<file path="src/rtl/prog_loader_if.sv">
// Byte-stream input and CPU-memory external write port of the program loader.
interface prog_loader_if;
  logic        in_valid;
  logic [7:0]  in_data;
  logic        in_last;
  logic        in_ready;
  logic        Ext_MemWrite;
  logic [31:0] Ext_DataAdr;
  logic [31:0] Ext_WriteData;

  modport master (
    output in_valid, in_data, in_last,
    input  in_ready,
    input  Ext_MemWrite, Ext_DataAdr, Ext_WriteData
  );

  modport slave (
    input  in_valid, in_data, in_last,
    output in_ready,
    output Ext_MemWrite, Ext_DataAdr, Ext_WriteData
  );
endinterface

</file>
<file path="src/rtl/prog_loader.sv">
// Packs a little-endian byte stream into 32-bit words and writes them to CPU memory; strobe one cycle after the completing byte.
// Backpressure: in_ready drops during the write cycle and outside LOAD, so peak rate is 4 bytes per 5 cycles.
module prog_loader #(
  parameter int          DEPTH_WORDS = 64,
  parameter logic [31:0] BASE_ADDR   = 32'h0
) (
  input  logic              clk,
  input  logic              reset,
  input  logic              start,
  prog_loader_if.slave      bus,
  output logic              cpu_reset,
  output logic              busy,
  output logic              done,
  output logic              err,
  output logic [15:0]       word_count
);

  typedef enum logic [2:0] {IDLE, LOAD, WRITE, DONE, ERR} state_t;

  localparam logic [15:0] DEPTH16 = 16'(DEPTH_WORDS);

  state_t      state, nextState;
  logic [1:0]  byteIdx;
  logic [31:0] wordBuf, nextBuf, addr, adrQ, dataQ;
  logic [15:0] wordCount;
  logic        lastSeen;
  logic        inReady, memWrite, accept, wordDone;

  assign accept   = bus.in_valid && inReady;
  assign wordDone = accept && ((byteIdx == 2'd3) || bus.in_last);

  always_comb begin
    nextBuf = wordBuf;
    case (byteIdx)
      2'd0: nextBuf[7:0]   = bus.in_data;
      2'd1: nextBuf[15:8]  = bus.in_data;
      2'd2: nextBuf[23:16] = bus.in_data;
      default: nextBuf[31:24] = bus.in_data;
    endcase
  end

  always_ff @(posedge clk) begin
    if (reset) state <= IDLE;
    else       state <= nextState;
  end

  always_comb begin
    nextState = state;
    case (state)
      IDLE, DONE, ERR: if (start) nextState = LOAD;
      LOAD:            if (wordDone) nextState = WRITE;
      WRITE: begin
        // A terminating byte wins over the depth limit on the final word.
        if (lastSeen)                          nextState = DONE;
        else if (wordCount + 16'd1 == DEPTH16) nextState = ERR;
        else                                   nextState = LOAD;
      end
      default: nextState = IDLE;
    endcase
  end

  // Reset gates the handshake and strobe combinationally so a reset cycle never accepts or writes.
  always_comb begin
    inReady   = 1'b0;
    memWrite  = 1'b0;
    cpu_reset = 1'b1;
    busy      = 1'b0;
    done      = 1'b0;
    err       = 1'b0;
    case (state)
      LOAD: begin
        inReady = !reset;
        busy    = 1'b1;
      end
      WRITE: begin
        memWrite = !reset;
        busy     = 1'b1;
      end
      DONE: begin
        cpu_reset = 1'b0;
        done      = 1'b1;
      end
      ERR:     err = 1'b1;
      default: ;
    endcase
  end

  always_ff @(posedge clk) begin
    if (reset) begin
      byteIdx   <= 2'd0;
      wordBuf   <= 32'd0;
      addr      <= 32'd0;
      wordCount <= 16'd0;
      lastSeen  <= 1'b0;
      adrQ      <= 32'd0;
      dataQ     <= 32'd0;
    end else begin
      case (state)
        IDLE, DONE, ERR: begin
          if (start) begin
            byteIdx   <= 2'd0;
            wordBuf   <= 32'd0;
            wordCount <= 16'd0;
            addr      <= BASE_ADDR;
            lastSeen  <= 1'b0;
          end
        end
        LOAD: begin
          if (accept) begin
            wordBuf  <= nextBuf;
            byteIdx  <= byteIdx + 2'd1;
            lastSeen <= bus.in_last;
            if (wordDone) begin
              adrQ  <= addr;
              dataQ <= nextBuf;
            end
          end
        end
        WRITE: begin
          addr      <= addr + 32'd4;
          wordCount <= wordCount + 16'd1;
          wordBuf   <= 32'd0;
          byteIdx   <= 2'd0;
        end
        default: ;
      endcase
    end
  end

  assign bus.in_ready      = inReady;
  assign bus.Ext_MemWrite  = memWrite;
  assign bus.Ext_DataAdr   = adrQ;
  assign bus.Ext_WriteData = dataQ;
  assign word_count        = wordCount;

endmodule

</file>
<file path="src/flat_wrapper.sv">
// flat-port wrapper written by rule: the top's interface ports become plain ports
module prog_loader_flat 
#(
  parameter int          DEPTH_WORDS = 64,
  parameter logic [31:0] BASE_ADDR   = 32'h0
)
  (clk, reset, start, cpu_reset, busy, done, err, word_count, bus_in_valid, bus_in_data, bus_in_last, bus_in_ready, bus_Ext_MemWrite, bus_Ext_DataAdr, bus_Ext_WriteData);
  prog_loader_if bus_i ();
  input  logic clk;
  input  logic reset;
  input  logic start;
  output logic cpu_reset;
  output logic busy;
  output logic done;
  output logic err;
  output logic [15:0] word_count;
  input wire logic [$bits(bus_i.in_valid)-1:0] bus_in_valid;
  input wire logic [$bits(bus_i.in_data)-1:0] bus_in_data;
  input wire logic [$bits(bus_i.in_last)-1:0] bus_in_last;
  output wire logic [$bits(bus_i.in_ready)-1:0] bus_in_ready;
  output wire logic [$bits(bus_i.Ext_MemWrite)-1:0] bus_Ext_MemWrite;
  output wire logic [$bits(bus_i.Ext_DataAdr)-1:0] bus_Ext_DataAdr;
  output wire logic [$bits(bus_i.Ext_WriteData)-1:0] bus_Ext_WriteData;
  assign bus_i.in_valid = bus_in_valid;
  assign bus_i.in_data = bus_in_data;
  assign bus_i.in_last = bus_in_last;
  assign bus_in_ready = bus_i.in_ready;
  assign bus_Ext_MemWrite = bus_i.Ext_MemWrite;
  assign bus_Ext_DataAdr = bus_i.Ext_DataAdr;
  assign bus_Ext_WriteData = bus_i.Ext_WriteData;
  prog_loader #(.DEPTH_WORDS(DEPTH_WORDS), .BASE_ADDR(BASE_ADDR)) u_core (.clk(clk), .reset(reset), .start(start), .bus(bus_i), .cpu_reset(cpu_reset), .busy(busy), .done(done), .err(err), .word_count(word_count));
endmodule
</file>
<file path="config.mk">
export PLATFORM = ihp-sg13g2
export DESIGN_NAME = prog_loader_flat
export DESIGN_NICKNAME = d
export VERILOG_FILES = /design/src/rtl/prog_loader_if.sv /design/src/rtl/prog_loader.sv /design/src/flat_wrapper.sv
export SDC_FILE = /design/constraint.sdc
export NUM_CORES = 1
export LEC_CHECK = 0
export BUFFER_PORTS_ARGS = -buffer_cell sg13g2_buf_2
export CAP_MARGIN = 10
export CELL_PAD_IN_SITES_DETAIL_PLACEMENT = 1
export CELL_PAD_IN_SITES_GLOBAL_PLACEMENT = 1
export CORE_ASPECT_RATIO = 1.25
export CORE_MARGIN = 22
export CORE_UTILIZATION = 45
export DETAILED_ROUTE_END_ITERATION = 8
export PLACE_DENSITY = 0.81
export SLEW_MARGIN = 20
export SYNTH_ARGS = -nofsm -noshare
export SYNTH_HDL_FRONTEND = slang
export SYNTH_SLANG_ARGS = --single-unit
</file>
<file path="constraint.sdc">
create_clock -name clk -period 2.5 [get_ports clk]
set_input_delay 0.75 -clock clk [delete_from_list [all_inputs] [get_ports clk]]
set_output_delay 0.75 -clock clk [all_outputs]
set_load 0.01 [all_outputs]
</file>
==> impl_metrics.yaml, run 1 <==
outcome:
  status: "finished with violations"
  violations: "fanout limit"
clock_tree:
  htreeDepth: 5
  cts.sinks: 146
  postCtsSetupRepairBufs: 0
  tritoncts: "done"
  clockBufferDepth: 3
  postCtsHoldBufs: 0
  post_cts_resized: 0
  clk_latency_ns: 0.38
  numCtsBuffers: 49
  cts_root_buf: "buf_8"
  path_clk_slew_ns: 0.03
finish:
  stdcell_area_mm2: 0.0167
  drive_above_1_share_pct: 14.9
  areaGrowthSynthToFinish_pct: 24.1
  num-nets-final: 1090
  antenna_cells: 0
  fillers: 1986
route:
  wl_um: 27300
  route.detailed.vias_per_inst: 5.39
  ant_nets: 0
  firstDrtPassIters: 4
  drc: 0
  vias: 5869
  wire_per_inst_um: 25.0
  drt_iter0_markers: 215
timing:
  hold_viol_final: 0
  timing.fmax_mhz: 515
  rsz0062_at_grt: "no"
  worstMarginPinSlew_ns: 0.375
  min_period_over_period_pct: 77.6
  drv_fanout: 1
  tns_ns: 0
  skew_ns: 0.0151
  setup_viol: 0
  period_needed_ns: 1.94
  slew_violations: 0
  slew_headroom_pct: 85.0
die:
  coreArea_mm2: 0.0291
  row_count: 50
  start_util_pct: 46.2
  die_w_um: 199
  boundaryPins: 99
  dieArea_mm2: 0.0471
  taps: 0
  die_y_um: 237
synthesis:
  dominantRegCellSynth: "dfrbpq_1"
  netlist_instances: 787
  netlist_area_mm2: 0.0134
  syn_area_per_cell_um2: 17.1
  ys_seq_area_share_pct: 53.2
  synth_top_area_share_pct: 53.2
  yosys.area.top_type: "dfrbpq_1"
  ys_types: 40
  yosys_warnings: 1
  yosysMostFrequentCell: "dfrbpq_1"
  yosys_register_bits: 146
  synthTopCellsByCount: "146 x dfrbpq_1, 138 x nor2_1, 87 x nand2_1"
  ys_top_cells_by_area: "dfrbpq_1 53%, nor2_1 7.4%, nand2_1 4.7%, mux2_1 4.6%, a21o_1 3.9%"
placement:
  place_congestion: 0.510
  placed_area_mm2: 0.0151
  portBuffers: 96
  dp_hpwl_um: 21000
critical_path:
  criticalPathCategory: "flip-flop to output pin"
  crit_buf_inv: 2
  slowest_delay_ns: 0.24
  crit_chain: "buf_1, nand2b_2, nor3_1, buf_2"
  path_delay_family: "buffers and inverters"
  cp_slowest_cell: "dfrbpq_1"
  crit_required_ns: 1.75
  end_kind: "output pin"
  arrival_ns: 1.19
  startpoint_type: "flip-flop"
  cp_max_fo: 7
global_routing:
  top_usage_layer: "Metal2"
  grt_pass1_vias: 6480
  use_metal3_pct: 11.3
  grt_pass1_wl_um: 43200
  grt_use_metal2_pct: 21.8
  grt_max_degree: 17
  grt_overflow: 0
  antenna_found_initial: 0
  grt_usage_pct: 7.97
  metal4_usage_pct: 0
pwr:
  power_mw: 6.17
  p_leak_nw: 753
  ir_drop_v: 0.00423
  power.density_mw_per_mm2: 369
job:
  max_cap_violations: 0
worst_hold_path:
  min_path_type: "flip-flop to flip-flop"
## layout make-up
cell class / instances / area [um2] / share of cell area, %
flip-flops and latches: 146 / 7150 / 42.9
multi-input cells: 561 / 5470 / 32.8
clock buffers: 49 / 1500 / 9.01
repair buffers: 159 / 1340 / 8.01
tie cells: 148 / 1070 / 6.44
inverters: 12 / 78.0 / 0.467
clock inverters: 14 / 76.2 / 0.457
## kinds of logic (layout without fill, tap and decap cells)
family	count (synthesis)	in the layout	synth area share, %
AOI/OAI and AO/OA	128	128	10.0
xor gates and xnor gates	23	23	2.48
buffers and inverters	78	234	6.03
DFF	146	146	53.2
muxes	34	34	4.59
other	2	148	0.108
and+or+nand+nor	376	376	23.6
## routing by layer
layer	part of all wire, %	wire length, um	vias to the layer above
Metal1	-	-	3217
Metal2	60	16300	2611
Metal3	39	10700	41
Metal4	0.94	256	0
Metal5	0	0	-
## cell usage in the layout, fill, tap and decap left out, drive strengths merged
| cell type | n |
|---|---|
| a21o | 41 |
| a21oi | 53 |
| a22oi | 7 |
| and2 | 8 |
| and3 | 1 |
| and4 | 7 |
| buf | 208 |
| dfrbpq | 146 |
| inv | 26 |
| mux2 | 34 |
| nand2 | 88 |
| nand2b | 22 |
| nand3 | 19 |
| nand3b | 2 |
| nand4 | 10 |
| nor2 | 140 |
| nor2b | 7 |
| nor3 | 45 |
| nor4 | 17 |
| o21ai | 27 |
| or2 | 2 |
| or3 | 6 |
| or4 | 2 |
| tiehi | 146 |
| tielo | 2 |
| xnor2 | 21 |
| xor2 | 2 |
## final timing paths
path	startpoint	cells past startpoint	slack, ns	endpoint
hold / removal	u_core.bus.Ext_DataAdr[7]	2	0.29	u_core.bus.Ext_DataAdr[7]
hold reg to reg	u_core.bus.Ext_DataAdr[7]	2	0.29	u_core.bus.Ext_DataAdr[7]
setup reg to reg	u_core.state[0]	9	0.88	u_core.addr[5]
setup / recovery	u_core.state[0]	4	0.56	bus_in_ready
## worst min-delay path, stage by stage, from the launching register on
cell and delay, ns:
dfrbpq_1 0.17, nand2_1 0.03, a21oi_1 0.05
## where the power goes
part           total (mW)  internal (mW)  switching (mW)
logic               0.202         0.0629           0.139
registers            3.21           3.19          0.0111
clock network        2.76           1.91           0.844
total                6.17           5.17           0.994
## flip-flops by register name, indices dropped and copies added, names as in the netlist
name	count
u_core.addr	30
u_core.bus.Ext_DataAdr	30
u_core.bus.Ext_WriteData	32
u_core.byteIdx	2
u_core.lastSeen	1
u_core.state	3
u_core.wordBuf	32
u_core.word_count	16
## metrics by stage
stage	utilization, %	hold WS, ns	worst slack (ns)	cells
6_report	57.3	0.294	0.559	1089
5_1_grt	57.3	0.311	0.443	1089
4_1_cts	57.3	0.298	0.511	1089
3_5_place_dp	51.9	0.292	0.334	1026
3_3_place_gp	51.9	0.287	0.400	1026
2_1_floorplan	-	0.272	0.419	933
Note: power is estimated with default switching activity, not from simulation.
==> run 2: changes to the inputs <==
- CORE_UTILIZATION: 45 -> 42
- PLACE_DENSITY: 0.81 -> 0.8
- clock period: 2.5 -> 1.7 ns (I/O delays scaled with it)
==> impl_metrics.yaml, run 2 (same netlist as run 1, synthesis figures left out) <==
outcome:
  status: "finished with violations"
  violations: "fanout limit"
clock_tree:
  tritoncts: "done"
  clockBufferDepth: 3
  clk_latency_ns: 0.37
  numCtsBuffers: 49
  postCtsHoldBufs: 0
  cts.sinks: 146
  path_clk_slew_ns: 0.03
  htreeDepth: 5
  cts_root_buf: "buf_8"
die:
  taps: 0
  dieArea_mm2: 0.0498
  boundaryPins: 99
  start_util_pct: 42.8
  row_count: 52
  coreArea_mm2: 0.0314
  die_y_um: 244
  die_w_um: 204
critical_path:
  crit_required_ns: 1.19
  criticalPathCategory: "flip-flop to output pin"
  startpoint_type: "flip-flop"
  arrival_ns: 1.11
  cp_max_fo: 6
  end_kind: "output pin"
placement:
  place_congestion: 0.509
  place_ws_ns: 0.0515
  portBuffers: 96
  place_inst: 1035
  placed_area_mm2: 0.0152
  dp_hpwl_um: 21700
finish:
  layout_commonest_cell: "tiehi"
  stdcell_area_mm2: 0.0169
  drive_above_1_share_pct: 16.8
  antenna_cells: 0
  layout_common_cells: "146 x tiehi, 144 x dfrbpq_1, 138 x nor2_1, 115 x buf_2, 87 x nand2_1"
  num-nets-final: 1103
  fin_cells: 1102
  areaGrowthSynthToFinish_pct: 25.3
  final_util_pct: 53.6
pwr:
  p_leak_nw: 893
  ir_drop_v: 0.00697
  power.density_mw_per_mm2: 539
  power_mw: 9.08
job:
  max_cap_violations: 0
route:
  route.detailed.vias_per_inst: 5.43
  wl_metal3_um: 10900
  wl_metal2_um: 16900
  wl_um: 28500
  metal4_length_um: 741
  vias: 5989
  drt_iter0_markers: 220
  drc: 0
  firstDrtPassIters: 4
  ant_nets: 0
  wire_per_inst_um: 25.8
timing:
  drv_fanout: 1
  timing.fmax_mhz: 617
  whs_ns: 0.294
  skew_ns: 0.00628
  period_needed_ns: 1.62
  worstMarginPinSlew_ns: 0.412
  worst_slack_ns: 0.0799
  hold_viol_final: 0
  min_period_over_period_pct: 95.3
  slew_headroom_pct: 83.5
  slew_violations: 0
  setup_viol: 0
  tns_ns: 0
global_routing:
  grt_pass1_vias: 6429
  antenna_found_initial: 0
  grt_max_degree: 17
  grt_pass1_wl_um: 44300
  grt_overflow: 0
  grt_usage_pct: 7.81
worst_hold_path:
  min_path_type: "flip-flop to flip-flop"
==> run 2: changes by cell type in the layout (fill, tap and decap cells not counted) <==
cell / delta
dfrbpq_1: -2
dfrbpq_2: +2
buf_1: -8
buf_4: +2
buf_2: +18
buf_8: +1
==> run 2: worst paths after layout <==
kind	startpoint	to	slack [ns]	cells past startpoint
setup / recovery	u_core.state[2]	cpu_reset	0.08	4
hold / removal	u_core.bus.Ext_DataAdr[7]	u_core.bus.Ext_DataAdr[7]	0.29	2
setup reg to reg	u_core.state[0]	u_core.word_count[2]	0.34	8
hold reg to reg	u_core.bus.Ext_DataAdr[7]	u_core.bus.Ext_DataAdr[7]	0.29	2
==> run 2: worst max-delay path, cell delays in order (launching register included) <==
cell	delay (ns)
dfrbpq_1	0.23
buf_1	0.14
nand3b_1	0.16
buf_1	0.11
buf_2	0.10
==> run 2: timing repair <==
item / CTS / global route
resized for setup: 1 / 3
setup buffers: 3 / 1
pin swaps: 1 / 1
endpoints found under the setup margin: 2 / 1
==> run 2: per-layer routing <==
| metal | GRT usage, % | share of wire, % |
|---|---|---|
| Metal5 | 0 | 0 |
| Metal4 | 0.434 | 2.6 |
| Metal3 | 10.7 | 38 |
| Metal2 | 21.6 | 59 |
==> run 2: area by class of cell <==
class / count / area, um2
Clock buffer: 49 / 1500
Timing Repair Buffer: 172 / 1500
Sequential cell: 146 / 7160
Multi-Input combinational cell: 561 / 5470
Inverter: 12 / 78.0
Fill cell: 2137 / 14600
Tie cell: 148 / 1070
Clock inverter: 14 / 76.2
==> run 2: report_power, final <==
| group | internal (mW) | total (mW) | switching, mW |
|---|---|---|---|
| sequential | 4.70 | 4.71 | 0.0159 |
| clock | 2.81 | 4.05 | 1.24 |
| combinational | 0.103 | 0.317 | 0.214 |
==> run 3: changes to the inputs <==
- CORE_UTILIZATION: 42 -> 43
- CTS_BUF_LIST: not set -> sg13g2_buf_8
- PLACE_DENSITY: 0.8 -> 0.81
==> impl_metrics.yaml, run 3 (same netlist as run 1, synthesis figures left out) <==
outcome:
  status: "finished with violations"
  violations: "fanout limit"
finish:
  layout_commonest_cell: "tiehi"
  layout_common_cells: "146 x tiehi, 144 x dfrbpq_1, 138 x nor2_1, 111 x buf_2, 87 x nand2_1"
  antenna_cells: 0
  final_util_pct: 53.1
  areaGrowthSynthToFinish_pct: 22.6
  drive_above_1_share_pct: 16.6
  num-nets-final: 1100
  fillers: 2146
timing:
  drv_fanout: 1
  period_needed_ns: 1.61
  timing.fmax_mhz: 620
  skew_ns: 0.00484
  tns_ns: 0
  whs_ns: 0.297
  slew_headroom_pct: 81.5
  min_period_over_period_pct: 94.8
  slew_violations: 0
  setup_viol: 0
  worstMarginPinSlew_ns: 0.463
  rsz0062_at_grt: "no"
  hold_viol_final: 0
placement:
  place_congestion: 0.503
  portBuffers: 96
  dp_hpwl_um: 21700
clock_tree:
  cts.sinks: 146
  path_clk_slew_ns: 0.03
  postCtsHoldBufs: 0
  clk_latency_ns: 0.30
  numCtsBuffers: 49
  cts_root_buf: "buf_8"
  clockBufferDepth: 3
  htreeDepth: 5
  tritoncts: "done"
critical_path:
  arrival_ns: 1.10
  end_kind: "output pin"
  path_delay_family: "simple AND/OR/NAND/NOR gates"
  slowest_delay_ns: 0.23
  crit_required_ns: 1.19
  cp_max_fo: 8
  startpoint_type: "flip-flop"
  criticalPathCategory: "flip-flop to output pin"
  crit_chain: "buf_4, nand2b_1, or3_1, inv_8, buf_2"
  crit_buf_inv: 3
  cp_slowest_cell: "or3_1"
route:
  wire_per_inst_um: 26.0
  ant_nets: 0
  drc: 0
  route.detailed.vias_per_inst: 5.50
  vias: 6044
  wl_um: 28600
  firstDrtPassIters: 4
  drt_iter0_markers: 279
pwr:
  p_leak_nw: 880
  seqPwrFrac_pct: 56.8
  ir_drop_v: 0.0107
  intPower_mw: 6.93
  power.density_mw_per_mm2: 503
  pwr-share-clk_pct: 39.4
  p_sw_mw: 1.37
  switching_share_pct: 16.5
  pwr-share-comb_pct: 3.8
die:
  taps: 0
  die_y_um: 242
  die_w_um: 202
  boundaryPins: 99
  coreArea_mm2: 0.0310
  start_util_pct: 43.3
  row_count: 52
  dieArea_mm2: 0.0489
job:
  max_cap_violations: 0
global_routing:
  grt_pass1_vias: 6507
  metal4_usage_pct: 0
  grt_overflow: 0
  grt_max_degree: 17
  use_metal3_pct: 10.9
  grt_usage_pct: 7.96
  top_usage_layer: "Metal2"
  grt_pass1_wl_um: 44900
  antenna_found_initial: 0
  grt_use_metal2_pct: 22.3
worst_hold_path:
  min_path_type: "flip-flop to flip-flop"
[run 3: area by class of cell]
class	instances	area (um2)	share of cell area, %
flip-flops and latches	146	7160	43.4
multi-input cells	561	5470	33.2
repair buffers	169	1470	8.94
clock buffers	49	1160	7.01
tie cells	148	1070	6.52
inverters	12	78.0	0.473
clock inverters	14	76.2	0.462
[run 3: per-layer routing]
metal	vias up	wire length, um
Metal1	3239	-
Metal2	2749	17100
Metal3	56	11100
Metal4	0	288
Metal5	-	0
[run 3: tightest hold or removal path, cell delays in order (launching register included)]
cell	delay [ns]
dfrbpq_1	0.17
nand2_1	0.03
a21oi_1	0.05
[run 3: path summary, 6_finish.rpt]
check                              from                         end  slack [ns]  depth (start not counted)
min          u_core.bus.Ext_DataAdr[13]  u_core.bus.Ext_DataAdr[13]        0.30                          2
max                     u_core.state[0]            bus_Ext_MemWrite        0.09                          5
max reg2reg             u_core.state[0]        u_core.word_count[2]        0.27                          9
min reg2reg  u_core.bus.Ext_DataAdr[13]  u_core.bus.Ext_DataAdr[13]        0.30                          2
[run 3: what timing repair did]
action | CTS | global route
setup buffers | 0 | 1
pin swaps | 0 | 1
gates resized for setup | 2 | 4
setup endpoints to repair | 1 | 1
gates cloned | 0 | 0
[run 3: per-stage QoR]
step           setup slack (ns)  std cells  cell area [um2]  total power, mW
4_1_cts                  0.0117       1098            16500             8.34
2_1_floorplan            0.0991        933            14500             4.96
5_1_grt                 0.00702       1099            16500             8.56
3_3_place_gp             0.0782       1035            15200             5.05
6_report                 0.0881       1099            16500             8.30
3_5_place_dp            0.00518       1035            15200             5.06
[run 3: power groups by stage]
stage	clock, mW	combinational (mW)	sequential [mW]
final	3.27	0.314	4.72
after global routing	3.49	0.353	4.72
after CTS	3.32	0.309	4.71
after detailed placement	0	0.305	4.75
after global placement	0	0.301	4.75
after floorplan	0	0.206	4.75
